### config.mk
export PLATFORM = asap7
export DESIGN_NAME = mem_port_arbiter
export DESIGN_NICKNAME = d
export VERILOG_FILES = /design/src/rtl/mem_arb_pkg.sv /design/src/rtl/mem_port_arbiter.sv
export SDC_FILE = /design/constraint.sdc
export NUM_CORES = 1
export LEC_CHECK = 0
export ABC_CLOCK_PERIOD_IN_PS = 250
export BUFFER_PORTS_ARGS = -buffer_cell BUFx3_ASAP7_75t_R
export CAP_MARGIN = 20
export CORE_ASPECT_RATIO = 1.25
export CORE_MARGIN = 1.5
export CORE_UTILIZATION = 46
export CORNER = TC
export CTS_BUF_LIST = BUFx4_ASAP7_75t_R BUFx8_ASAP7_75t_R BUFx16f_ASAP7_75t_R
export DETAILED_ROUTE_END_ITERATION = 7
export GPL_TIMING_DRIVEN = 0
export PLACE_DENSITY_LB_ADDON = 0.3
export SLEW_MARGIN = 40
export SYNTH_ARGS = -nofsm -noshare
export SYNTH_HDL_FRONTEND = slang
export SYNTH_SLANG_ARGS = --single-unit
### constraint.sdc
# times in ps, capacitances in fF
create_clock -name clk -period 250 [get_ports clk]
set_input_delay 25 -clock clk [delete_from_list [all_inputs] [get_ports clk]]
set_output_delay 25 -clock clk [all_outputs]
set_load 2 [all_outputs]
### src/rtl/mem_arb_pkg.sv
// Shared types and constants for the instruction/data memory port arbiter.
package mem_arb_pkg;

  localparam int ADDR_W   = 32;
  localparam int DATA_W   = 32;
  localparam int MBE_W    = 4;
  localparam int STREAK_W = 4;

  // Reads always fetch the full word.
  localparam logic [MBE_W-1:0] PMEM_BE_READ = 4'hF;

  typedef enum logic [2:0] {
    IDLE      = 3'd0,
    INST_BUSY = 3'd1,
    DATA_BUSY = 3'd2,
    INST_DONE = 3'd3,
    DATA_DONE = 3'd4
  } arb_state_e;

  // Saturating increment for the data-streak counter.
  function automatic logic [STREAK_W-1:0] streak_inc(input logic [STREAK_W-1:0] s);
    return (s == {STREAK_W{1'b1}}) ? s : s + 1'b1;
  endfunction

endpackage

### src/rtl/mem_port_arbiter.sv
// Serialises split instruction/data requests onto one shared memory port.
// Data requests normally win (they belong to the older instruction), but a
// waiting instruction fetch is forced through after MAX_DATA_STREAK data grants.
module mem_port_arbiter
  import mem_arb_pkg::*;
#(
  parameter int MAX_DATA_STREAK = 4
) (
  input  logic              clk,
  input  logic              reset,
  input  logic              inst_read,
  input  logic [ADDR_W-1:0] inst_addr,
  output logic              inst_resp,
  output logic [DATA_W-1:0] inst_rdata,
  input  logic              data_read,
  input  logic              data_write,
  input  logic [MBE_W-1:0]  data_mbe,
  input  logic [ADDR_W-1:0] data_addr,
  input  logic [DATA_W-1:0] data_wdata,
  output logic              data_resp,
  output logic [DATA_W-1:0] data_rdata,
  output logic              pmem_read,
  output logic              pmem_write,
  output logic [ADDR_W-1:0] pmem_addr,
  output logic [DATA_W-1:0] pmem_wdata,
  output logic [MBE_W-1:0]  pmem_byte_enable,
  input  logic              pmem_resp,
  input  logic [DATA_W-1:0] pmem_rdata
);

  localparam logic [STREAK_W-1:0] MAX_STREAK = STREAK_W'(MAX_DATA_STREAK);

  arb_state_e            state_reg, state_next;
  logic [ADDR_W-1:0]     addr_reg;
  logic [DATA_W-1:0]     wdata_reg;
  logic [MBE_W-1:0]      mbe_reg;
  logic                  write_reg;
  logic [STREAK_W-1:0]   streak_reg;
  logic [DATA_W-1:0]     inst_rdata_reg;
  logic [DATA_W-1:0]     data_rdata_reg;

  logic data_req;
  logic inst_forced;
  logic grant_data;
  logic grant_inst;

  assign data_req    = data_read | data_write;
  assign inst_forced = inst_read && (streak_reg == MAX_STREAK);
  assign inst_rdata  = inst_rdata_reg;
  assign data_rdata  = data_rdata_reg;

  // Next-state, grant decision and port outputs; pmem_* only ever come from captured regs.
  always_comb begin
    state_next       = state_reg;
    grant_data       = 1'b0;
    grant_inst       = 1'b0;
    pmem_read        = 1'b0;
    pmem_write       = 1'b0;
    pmem_addr        = '0;
    pmem_wdata       = '0;
    pmem_byte_enable = '0;
    inst_resp        = 1'b0;
    data_resp        = 1'b0;
    unique case (state_reg)
      IDLE: begin
        if (data_req && !inst_forced) begin
          grant_data = 1'b1;
          state_next = DATA_BUSY;
        end else if (inst_read) begin
          grant_inst = 1'b1;
          state_next = INST_BUSY;
        end
      end
      INST_BUSY: begin
        pmem_read        = 1'b1;
        pmem_addr        = addr_reg;
        pmem_byte_enable = PMEM_BE_READ;
        if (pmem_resp) state_next = INST_DONE;
      end
      DATA_BUSY: begin
        pmem_read        = !write_reg;
        pmem_write       = write_reg;
        pmem_addr        = addr_reg;
        pmem_wdata       = wdata_reg;
        pmem_byte_enable = write_reg ? mbe_reg : PMEM_BE_READ;
        if (pmem_resp) state_next = DATA_DONE;
      end
      INST_DONE: begin
        inst_resp  = 1'b1;
        state_next = IDLE;
      end
      DATA_DONE: begin
        data_resp  = 1'b1;
        state_next = IDLE;
      end
      default: state_next = IDLE;
    endcase
  end

  // State register, request capture on grant, and streak bookkeeping.
  always_ff @(posedge clk) begin
    if (reset) begin
      state_reg  <= IDLE;
      addr_reg   <= '0;
      wdata_reg  <= '0;
      mbe_reg    <= '0;
      write_reg  <= 1'b0;
      streak_reg <= '0;
    end else begin
      state_reg <= state_next;
      if (grant_data) begin
        addr_reg  <= data_addr;
        wdata_reg <= data_wdata;
        mbe_reg   <= data_mbe;
        // Simultaneous read and write is illegal; the write takes precedence.
        write_reg <= data_write;
        if (inst_read) streak_reg <= streak_inc(streak_reg);
      end else if (grant_inst) begin
        addr_reg   <= inst_addr;
        wdata_reg  <= '0;
        mbe_reg    <= PMEM_BE_READ;
        write_reg  <= 1'b0;
        streak_reg <= '0;
      end
    end
  end

  // Read-data return registers; a write completion leaves data_rdata untouched.
  always_ff @(posedge clk) begin
    if (reset) begin
      inst_rdata_reg <= '0;
      data_rdata_reg <= '0;
    end else if (pmem_resp) begin
      if (state_reg == INST_BUSY) inst_rdata_reg <= pmem_rdata;
      if (state_reg == DATA_BUSY && !write_reg) data_rdata_reg <= pmem_rdata;
    end
  end

  a_no_read_write: assert property (@(posedge clk) disable iff (reset) !(data_read && data_write));

endmodule

Word level (Yosys, flattened, before mapping)
Index checks and enable logic that the tools add are counted.
- flip-flop bits (word level): 140
- latch bits: 0
- memory bits (writable): 0
- bits in read-only memories: 0
- input port bits: 138
- output and inout port bits: 136
- word-level logic and storage cells: 63
- memories kept: 0
- $add $sub $neg: 1
- multiply operators: 0
- divide/modulo/power cells: 0
- $lt $le $gt $ge: 0
- equality and inequality tests: 11
- shifts and indexed selects: 0
- multiplexer cells: 30
- bitwise logic cells: 1
- reduce and logical (&&, ||, !) cells: 12
- operators by type and width (operator ; number):
    two-way mux 32 bit ; 6
    two-way mux 4 bit ; 7
    two-way mux 3 bit ; 4
    two-way mux 1 bit ; 10
    case mux 3 bit (3 select lines) ; 1
    != test 2 bit (second input constant) ; 4
    case mux 4 bit (2 select lines) ; 1
    == test 3 x 2 -> 1 bit (second input constant) ; 2
    AND reduction 3 bit ; 2
    adder 4 x 1 -> 4 bit (second input constant) ; 1
    == test 4 x 3 -> 1 bit (second input constant) ; 1
    == test 4 bit (second input constant) ; 1
    AND reduction 2 bit ; 2
    == test 3 x 1 -> 1 bit (second input constant) ; 1
    == test 3 bit (second input constant) ; 1
    logical AND 1 bit ; 3
    zero test 3 bit ; 1
    != test 3 bit (second input constant) ; 1
    zero test 1 bit ; 2
    case mux 1 bit (2 select lines) ; 1
    nonzero test 2 bit ; 1
    OR reduction 2 bit ; 1
    OR 1 bit ; 1

Depth between registers and ports, before layout
Gate-level depths: netlist of run 1.
- depth after elaboration: 8
- mapped depth: 7
- mapped depth without buffers: 4

Worst setup path before layout of run 1
Ideal clock, no wire load.
- kind: register -> register
- start point: reg state_reg[0]
- end point: reg data_rdata_reg[10] (netlist: data_rdata[10])
- library setup time: 20.1 ps
- data arrival time: 225.2 ps
- required time: 229.9 ps
- slack: 4.7 ps
- stages on the path, launching flop included: 8
- buffers on the path: 3
- clock period less this slack: 245.3 ps
- cells stage by stage: DFFHQNx1 -> BUFx6f -> INVx1 -> OR5x1 -> BUFx6f -> BUFx6f -> NAND2x1 -> OA211x2
- word-level cells in the longest chain between the ends: 3
- RTL lines (what ; RTL line ; source):
    from (decl) ; mem_port_arbiter.sv:33 ; arb_state_e state_reg, state_next;
    from (signal assigned) ; mem_port_arbiter.sv:110 ; state_reg <= state_next;
    == test 3 x 2 -> 1 bit ; mem_port_arbiter.sv:135 ; if (state_reg == DATA_BUSY && !write_reg) data_rdata_reg <= pmem_rdata;
    logical AND 1 bit ; mem_port_arbiter.sv:135 ;
    AND reduction 2 bit (no line) ; n/a ;
    to (signal assigned) ; mem_port_arbiter.sv:135 ;
    to (decl) ; mem_port_arbiter.sv:40 ; logic [DATA_W-1:0] data_rdata_reg;
No other way between the ends.
A chain may end at the register's enable or synchronous reset.

Final worst setup path of run 1
- start point: reg state_reg[0]
- end point: out pmem_addr[12]
- word-level cells in the longest chain between the ends: 3
- elaborated cells between the ends (all ways): 4
- those cells by class: eq/ne: 2; mux: 1; reduce/logical: 1
- RTL lines (what ; RTL line ; source):
    == test 3 x 1 -> 1 bit or == test 3 x 2 -> 1 bit (tied branches) ; mem_port_arbiter.sv:64 ; unique case (state_reg)
    OR reduction 2 bit (no line) * ; n/a ;
    two-way mux 32 bit * ; mem_port_arbiter.sv:64 ;
    to (decl) ; mem_port_arbiter.sv:24 ; output logic [ADDR_W-1:0] pmem_addr,
Mark *: on every way between the ends. The rest lies on a longest branch, timed or not.

==> results of run 1 <==
through the flow:
stage	setup WS (ps)	power, W	hold WS, ps
global route	-102.0	0.003109	0.8085
finish	-96.46	0.003060	3.380
detailed placement	-24.31	0.001665	54.31
floorplan	4.656	0.001435	35.53
CTS	-88.42	0.002846	-43.38
global placement	-23.26	0.001661	54.36
power by group through the flow:
stage	clock, W	sequential, W	combinational [W]
2_1_floorplan	0	0.000909	0.000526
3_3_place_gp	0	0.000914	0.000747
3_5_place_dp	0	0.000915	0.000750
4_1_cts	0.000918	0.000898	0.00103
5_1_grt	0.000947	0.000911	0.00125
6_report	0.000927	0.000908	0.00122
layout make-up:
type	instances	area [um2]	area share, %
tap	116	3.383	1.893
inverter	109	4.841	2.709
multi-input combinational	415	44.16	24.71
sequential	140	40.82	22.84
clock inverter	13	3.368	1.885
buffer	64	9.900	5.540
clock buffer	19	5.876	3.288
timing repair buffer	786	66.35	37.13
worst register-to-register path: stages (launching register included):
cell,delay (ps)
DFFHQNx1,54
BUFx6f,21
BUFx3,19
BUFx12f,17
BUFx6f,18
NAND3x2,11
AO21x2,33
BUFx6f,24
BUFx12f,20
BUFx3,19
OR3x1,32
OA211x2,38
how the worst max path moves through the flow:
stage / startpoint / endpoint / slack, ps / depth (start not counted)
2_1_floorplan: state_reg[0] / data_rdata[10] / 5 / 7
3_3_place_gp: state_reg[1] / pmem_byte_enable[2] / -23 / 7
3_5_place_dp: state_reg[1] / pmem_byte_enable[2] / -24 / 7
4_1_cts: state_reg[0] / pmem_byte_enable[2] / -88 / 6
5_1_grt: state_reg[0] / pmem_addr[12] / -102 / 6
6_report: state_reg[0] / pmem_addr[12] / -96 / 6
layer usage:
layer / share of wire (%) / routed length [um] / vias up
M1: - / - / 4049
M3: 54 / 2253 / 1072
M2: 28 / 1170 / 5868
M5: 7.6 / 318 / 3
M7: 0.024 / 1 / -
M4: 11 / 459 / 267
M6: 0.024 / 1 / 2
timing repair:
item                                    4_1_cts  5_1_grt
gates resized for setup                     139       71
hold buffers                                238      220
endpoints found under the setup margin      181      206
gates cloned                                 19        9
hold endpoints to repair                    138       95
pin swaps                                    28       31
setup buffers                                18       14
logic make-up (layout without fill, tap and decap cells):
logic type | count (synthesis) | after routing | synth area share, %
AOI/OAI and AO/OA | 185 | 185 | 23.16
xor gates and xnor gates | 1 | 1 | 0.1704
buffers and inverters | 174 | 991 | 11.59
DFF | 140 | 140 | 43.38
and+or+nand+nor | 228 | 229 | 21.69
placed cells by master, fill, tap and decap left out, drive strengths merged, types with 2 or more instances in the layout:
cell type	count
BUF	869
DFFHQN	140
INV	113
OA211	101
NAND2	72
NOR2	71
AOI21	37
OR3	35
AO32	34
AND2	33
CKINVDC	9
AND3	7
OA21	4
OR2	4
OA31	3
AO21	3
AND4	2
NAND3	2
OR5	2
==> impl_results.md, run 1 <==
- Largest area contributor in the netlist: DFFHQNx1
- Top cell family by delay on the critical path: buffers and inverters
- Final Max Tran Viols: 0
- DR vias: 11260
- Drt drc: 0
- I/O pins: 274
- Syn Inst Count: 728
- Worst reg2reg path endpoint: addr_reg[30]
- Post-Syn Nets: 866
- Clock Path Buffers: 2
- Synth top cells by count: DFFHQNx1, INVx1, OA211x2
- Critical Path Start Type: flop
- Data required, critical path: 225 ps
- Fin worst setup slack: -96.46 ps
- CTS tree: done
- Hold Path Origin: pmem_rdata[10]
- FP Rows: 58
- Max Cap Viol: 0
- Antenna cells: 0
- Slowest stage cell, crit path: DFFHQNx1
- Pin count of the biggest net entering global routing: 17
- Crit Path Max Fanout: 5
- Final setup TNS: -11127 ps
- Final GP Congestion: 0.5693
- Post-Syn Area: 94.10 um2
- Root buf cell: BUFx4
- Status: finished with violations
- Buf/Inv on CP: 3
- Pwr dens: 17120 nW/um2
- Yosys top cell area share: 43.38%
- Die Ht: 18.99 um
- Top cell by count, worst path: BUFx6f
- Sw power: 0.0009894 W
- CTS Buf Count: 17
- Drt pass-1 iters: 4
- M3 Use GR: 25.71%
- Hold Crit Depth: 5
- Maximum vdd drop: 0.008035 V
- Ys async rst share: 0%
- Top_reg_cell synth: DFFHQNx1
- Final period util: 138.6%
- Leak: 191.8 nW
- Endpoints failing setup: 211
- Synth warn: 1
- IO buf count: 272
- CORE AREA: 199.6 um2
- Post-DP Area: 121.3 um2
- Arr. time, crit path: 321 ps
- H-tree lvl count: 4
- Reg clk slew, reported paths: 16 ps
- Internal power: 0.002070 W
- Global routing's busiest layer: M3
- CP Cell Sequence: BUFx6f, XNOR2x2, OR2x6, BUFx6f, NOR2x1, BUFx3
- Initial Utilization: 47.15%
- Total Routing Usage GR: 12.29%
- Die W: 15.79 um
- Vias/cell: 6.776
- Most used standard cell by instance count after synthesis: DFFHQNx1
- Sw Ratio: 32.33%
- Global-route wire length before repair: 4687 um
- Final min period: 346.5 ps
- Synth unique cells: 29
- First DRT Iteration DRCs: 193
- Grt total ovfl: 0
- Sequential cell fraction of total power: 29.7%
- Clock network fraction of total power: 30.3%
- CP max stage delay: 53 ps
- Wire per inst: 2.530 um
- F_max: 2.886 GHz
- CTS sink cnt: 140
- Die Area: 299.9 um2
- Violated checks: setup timing
- Register area share after synthesis: 43.38%
- FF-to-FF path depth: 11
- Worst r2r src: state_reg[1]
- Share of layout cells above drive strength 1: 68.63%
- Vias in the first global route: 8989
- R2R Setup Slk: -64 ps
- Worst Hold End: data_rdata[10]
- NumNets Final: 1671
- M2 usage: 23.81%
- DP HPWL: 1972 um
- DRT antenna net count: 0
- Drt total wl: 4205 um
- Inst Count DP: 1116
- Setup CP Type: reg -> out
- Synthesis-stage register bit count: 140
- Fin Clk Skew: 7.900 ps
- Final hold violation count: 0
- Logic pwr share: 40.0%
- Finished Cell Area: 178.7 um2
- Worst-Margin Slew: 104.7 ps
- Area grow syn2layout: 89.91%
- Top cells by area, synth: DFFHQNx1, OA211x2, NAND2x1, NOR2x1, INVx1
- Mean Syn Cell Area: 0.1293 um2
- Crit end category: output pin
- RSZ-0062 raised after global routing: yes
- Hold WC Path Type: in -> reg
- Final core occ: 89.55%
- Worst-skew pair later-pin latency: 106 ps
- M4 Resource Use GR: 5.190%
- # fillers: 622
- Final std cells w/o fill: 1662
- Slew HR: 67.29%
No activity file was read; power rests on OpenSTA's default activity.
==> inputs of run 2 (changes only) <==
- CORE_MARGIN: 1.5 -> 2
==> run 2 against run 1 <==
  * The flow still finishes with violations (setup timing)
  * Power down 2.6%
  * Cell count down 0.12%
  * First-iteration DRC count down 3.1%
  * Clock power down 5.3%
  * Combinational power about the same
  * Register-to-register slack about the same
  * Sequential power about the same
  * Critical path depth unchanged
  * Count of clock-buffer cells in the layout unchanged
==> impl_results.md, run 2 (synthesized netlist as in run 1, its figures left out) <==
- Critical Path Start Type: flop (unchanged)
- Initial Utilization: 47.35% (was 47.15%)
- Fin worst setup slack: -99.97 ps (was -96.46 ps)
- IO buf count: 272 (unchanged)
- Vias/cell: 6.800 (was 6.776)
- Wire per inst: 2.583 um (was 2.530 um)
- Share of layout cells above drive strength 1: 70.47% (was 68.63%)
- M4 WL: 505 um (was 459 um)
- Final std cells w/o fill: 1660 (was 1662)
- DP HPWL: 2093 um (was 1972 um)
- CTS Buf Count: 17 (unchanged)
- F_max: 2.857 GHz (was 2.886 GHz)
- Pin count of the biggest net entering global routing: 17 (unchanged)
- Final Max Tran Viols: 0 (unchanged)
- Worst-skew pair later-pin latency: 108 ps (was 106 ps)
- DR top layer: M7 (unchanged)
- Die Area: 335.7 um2 (was 299.9 um2)
- Worst hold slack: 1.271 ps (was 3.380 ps)
- Drt total wl: 4288 um (was 4205 um)
- Final hold violation count: 0 (unchanged)
- Reg clk slew, reported paths: 17 ps (was 16 ps)
- M2 wire length: 1203 um (was 1170 um)
- Most frequent cells in the layout: BUFx2, BUFx3, DFFHQNx1 (unchanged)
- Endpoints failing setup: 208 (was 211)
- Final period util: 140.0% (was 138.6%)
- Finished Cell Area: 177.5 um2 (was 178.7 um2)
- FP Rows: 58 (unchanged)
- Die W: 16.79 um (was 15.79 um)
- Maximum vdd drop: 0.007575 V (was 0.008035 V)
- CORE AREA: 198.7 um2 (was 199.6 um2)
- I/O pins: 274 (unchanged)
- First DRT Iteration DRCs: 187 (was 193)
- Power, Total: 0.002981 W (was 0.003060 W)
- Final min period: 350.0 ps (was 346.5 ps)
- Arr. time, crit path: 325 ps (was 321 ps)
- Most common cell after layout, fill and taps aside: BUFx2 (unchanged)
- DR vias: 11290 (was 11260)
- Vias in the first global route: 8700 (was 8989)
- Root buf cell: BUFx4 (unchanged)
- Worst-Margin Slew: 106.4 ps (was 104.7 ps)
- DP Worst Slack: -24.96 ps (was -24.31 ps)
- Grt total ovfl: 0 (unchanged)
- Pwr dens: 16790 nW/um2 (was 17120 nW/um2)
- Post-DP Area: 121.3 um2 (unchanged)
- Inst Count DP: 1116 (unchanged)
- Crit Path Max Fanout: 10 (was 5)
- Total Routing Usage GR: 10.74% (was 12.29%)
- Violated checks: setup timing (unchanged)
- CTS tree: done (unchanged)
- M3 WL: 2237 um (was 2253 um)
- Clock Path Buffers: 2 (unchanged)
- CTS sink cnt: 140 (unchanged)
- Die Ht: 19.99 um (was 18.99 um)
- Data required, critical path: 225 ps (about the same)
- NumNets Final: 1669 (was 1671)
- Drt pass-1 iters: 4 (unchanged)
- Status: finished with violations (unchanged)
- DRT antenna net count: 0 (unchanged)
- Slew HR: 66.76% (was 67.29%)
- Setup CP Type: reg -> out (unchanged)
- Final GP Congestion: 0.5629 (was 0.5693)
- Antenna cells: 0 (unchanged)
- RSZ-0062 raised after global routing: yes (unchanged)
- Leak: 191.4 nW (was 191.8 nW)
- Fin Clk Skew: 7.995 ps (was 7.900 ps)
- Crit end category: output pin (unchanged)
- Area grow syn2layout: 88.67% (was 89.91%)
- H-tree lvl count: 4 (unchanged)
- Hold WC Path Type: in -> reg (unchanged)
- # fillers: 623 (was 622)
- Global-route wire length before repair: 4650 um (was 4687 um)
- Max Cap Viol: 0 (unchanged)
- Drt drc: 0 (unchanged)
-- run 2: changes by cell type in the layout (fill, tap and decap cells not counted), sizes merged --
cell	change
CKINVDC	-7
INV	+7
BUF	-1
OR2	-1
-- run 2: path summary, 6_finish.rpt --
path         depth (start not counted)     startpoint             to  slack (ps)
max reg2reg                         10   state_reg[1]    addr_reg[8]         -63
min                                  5   inst_addr[4]    addr_reg[4]           1
max                                  6   state_reg[1]  pmem_addr[18]        -100
min reg2reg                          3  wdata_reg[23]  wdata_reg[23]          84
-- run 2: layout make-up --
class                      instances  area [um2]  share of cell area [%]
sequential                       140       40.82                   22.99
clock inverter                    13       1.720                  0.9690
tap                              116       3.383                   1.905
inverter                         109       4.826                   2.718
buffer                            63       9.725                   5.478
timing repair buffer             786       65.71                   37.01
multi-input combinational        414       45.62                   25.70
clock buffer                      19       5.730                   3.227
-- run 2: critical path: stages (launching register included) --
cell	delay, ps
DFFHQNx1	56
BUFx6f	23
XNOR2x2	37
OR2x6	34
BUFx12f	25
NOR2x1	15
BUFx3	22
-- run 2: timing repair --
action,4_1_cts,5_1_grt
setup buffers,8,20
endpoints found under the setup margin,190,194
hold buffers,234,230
resized for setup,78,142
pin swaps,2,135
endpoints found under the hold margin,138,87
gates cloned,6,17
-- run 2: where the power goes --
part / total, W / internal [W] / switching (W)
clock network: 0.000878 / 0.000524 / 0.000354
logic: 0.00119 / 0.000679 / 0.000512
registers: 0.000911 / 0.000823 / 0.0000877
total: 0.00298 / 0.00203 / 0.000955
-- run 2: per-stage QoR --
stage / utilization (%) / TNS [ps]
2_1_floorplan: - / 0
3_3_place_gp: 61.03 / -1520
3_5_place_dp: 61.03 / -1600
4_1_cts: 75.65 / -7076
5_1_grt: 89.34 / -13744
6_report: 89.34 / -11887
-- run 2: routing by layer --
layer,vias to the layer above,track usage [%]
M7,-,0
M5,4,4.671
M6,4,0
M1,4044,-
M4,295,5.139
M2,5814,20.77
M3,1127,21.91
==> inputs of run 3 (changes only) <==
- GPL_TIMING_DRIVEN: 0 -> default
==> run 3 against run 2 <==
  * The run still ends with setup timing unresolved
  * Largest power group unchanged
  * Global-route usage is 0.17 points higher
  * Critical endpoint is now pmem_wdata[7]
  * Via count up 0.75%
  * First-iteration DRC count rose by 9.6%
  * Core utilization rose by 0.70 points
  * Clock skew is 2.3 ps lower
  * Maximum frequency down 2.3%
  * Die area is the same
  * Largest cell class unchanged
  * Critical path type unchanged
==> impl_results.md, run 3 (synthesized netlist as in run 1, its figures left out) <==
- DP HPWL: 1969 um (was 2093 um)
- Vias/cell: 6.947 (was 6.800)
- Clock network fraction of total power: 29.6% (was 29.5%)
- Hold WC Path Type: in -> reg (unchanged)
- Arr. time, crit path: 333 ps (was 325 ps)
- Worst-skew pair later-pin latency: 105 ps (was 108 ps)
- CTS sink cnt: 140 (unchanged)
- F_max: 2.791 GHz (was 2.857 GHz)
- Final std cells w/o fill: 1637 (was 1660)
- Maximum vdd drop: 0.007030 V (was 0.007575 V)
- Internal power: 0.002059 W (was 0.002026 W)
- Fin Clk Skew: 5.693 ps (was 7.995 ps)
- Global-route wire length before repair: 4674 um (was 4650 um)
- CP Cell Sequence: BUFx3, INVx2, BUFx3, OR3x2, BUFx6f, NOR2x1, BUFx3 (was BUFx6f, XNOR2x2, OR2x6, BUFx12f, NOR2x1, BUFx3)
- Top cell by count, worst path: BUFx3
- CORE AREA: 198.7 um2 (unchanged)
- Logic pwr share: 40.4% (was 40.0%)
- Critical Path Start Type: flop (unchanged)
- Final core occ: 90.04% (was 89.34%)
- DRT antenna net count: 0 (unchanged)
- IO buf count: 273 (was 272)
- Sw Ratio: 32.96% (was 32.02%)
- Setup CP Type: reg -> out (unchanged)
- NumNets Final: 1646 (was 1669)
- Die W: 16.79 um (unchanged)
- Drt total wl: 4423 um (was 4288 um)
- First DRT Iteration DRCs: 205 (was 187)
- Leak: 196.5 nW (was 191.4 nW)
- Antenna cells: 0 (unchanged)
- Die Area: 335.7 um2 (unchanged)
- Grt total ovfl: 0 (unchanged)
- Endpoints failing setup: 211 (was 208)
- Drt pass-1 iters: 4 (unchanged)
- Root buf cell: BUFx4 (unchanged)
- Fin worst setup slack: -108.4 ps (was -99.97 ps)
- CTS Buf Count: 17 (unchanged)
- Sw power: 0.001012 W (was 0.0009545 W)
- H-tree lvl count: 4 (unchanged)
- Vias in the first global route: 8760 (was 8700)
- Pin count of the biggest net entering global routing: 79 (was 17)
- Area grow syn2layout: 90.15% (was 88.67%)
- Sequential cell fraction of total power: 30.0% (was 30.5%)
- DR vias: 11370 (was 11290)
- Inst Count DP: 1094 (was 1116)
- Slowest stage cell, crit path: DFFHQNx1 (unchanged)
- Most frequent cells in the layout: BUFx2, BUFx3, DFFHQNx1 (unchanged)
- Final Max Tran Viols: 0 (unchanged)
- Max Cap Viol: 0 (unchanged)
- Final hold violation count: 0 (unchanged)
- Die Ht: 19.99 um (unchanged)
- Drt drc: 0 (unchanged)
- I/O pins: 274 (unchanged)
- Worst-Margin Slew: 162.2 ps (was 106.4 ps)
- Crit end category: output pin (unchanged)
- Final min period: 358.4 ps (was 350.0 ps)
- Data required, critical path: 225 ps (about the same)
- Initial Utilization: 47.35% (unchanged)
- Share of layout cells above drive strength 1: 70.74% (was 70.47%)
- CTS tree: done (unchanged)
- Reg clk slew, reported paths: 16 ps (was 17 ps)
- Final period util: 143.3% (was 140.0%)
- Wire per inst: 2.702 um (was 2.583 um)
- Status: finished with violations (unchanged)
- Pwr dens: 17170 nW/um2 (was 16790 nW/um2)
- Violated checks: setup timing (unchanged)
- Total Routing Usage GR: 10.92% (was 10.74%)
- Crit Path Max Fanout: 7 (was 10)
- Clock Path Buffers: 2 (unchanged)
- CP max stage delay: 59 ps (was 56 ps)
- Final GP Congestion: 0.5571 (was 0.5629)
- Most common cell after layout, fill and taps aside: BUFx2 (unchanged)
- FP Rows: 58 (unchanged)
- RSZ-0062 raised after global routing: yes (unchanged)
- Slew HR: 49.31% (was 66.76%)
==> run 3: timing repair <==
action	CTS	global route
gates resized for setup	91	159
hold buffers	231	216
cloned	13	22
endpoints found under the hold margin	139	83
setup endpoints to repair	97	211
setup buffers	9	21
pin swaps	54	50
==> run 3: layout make-up <==
type | instances | area (um2)
tap | 116 | 3.383
timing repair buffer | 824 | 75.63
clock inverter | 13 | 2.085
fill | 611 | 19.80
inverter | 109 | 4.841
clock buffer | 19 | 5.876
sequential | 140 | 40.82
multi-input combinational | 416 | 46.29
==> run 3: worst paths after layout <==
path         cells past startpoint      startpoint  slack [ps]              to
min                              5   pmem_rdata[6]           3   inst_rdata[6]
max                              7    state_reg[0]        -108   pmem_wdata[7]
max reg2reg                     11    state_reg[0]         -83    wdata_reg[0]
min reg2reg                      2  data_rdata[30]          82  data_rdata[30]
==> run 3: critical path, delay by kind of cell (launching register included) <==
kind,cells,cell delay (ps)
buf+inv,5,102
flops,1,59
simple gates,2,61
==> run 3: layer usage <==
metal	GRT usage, %	vias up	wire length, um
M6	0	0	4
M5	6.027	4	346
M2	20.63	5900	1229
M1	-	4002	-
M3	21.71	1183	2307
M7	0	-	0
M4	5.220	284	536
==> run 3: through the flow <==
step / power [W] / instance area [um2] / worst slack, ps / setup TNS [ps] / hold slack, ps
final: 0.003071 / 178.9 / -108.4 / -14695 / 2.693
after detailed placement: 0.001656 / 120.2 / 2.151 / 0 / 54.15
after global placement: 0.001652 / 120.2 / 5.462 / 0 / 53.71
after CTS: 0.002753 / 151.3 / -103.1 / -9759 / -44.35
after global routing: 0.003123 / 178.9 / -119.0 / -16165 / -0.6907
after floorplan: 0.001435 / 94.10 / 4.656 / 0 / 35.53
==> run 3: power groups by stage <==
stage                     Combinational (W)  Clock [W]  Sequential [W]
after floorplan                    0.000526          0        0.000909
after global placement             0.000737          0        0.000916
after detailed placement           0.000740          0        0.000916
after CTS                          0.000950   0.000902        0.000900
after global routing                0.00127   0.000930        0.000924
final                               0.00124   0.000909        0.000922
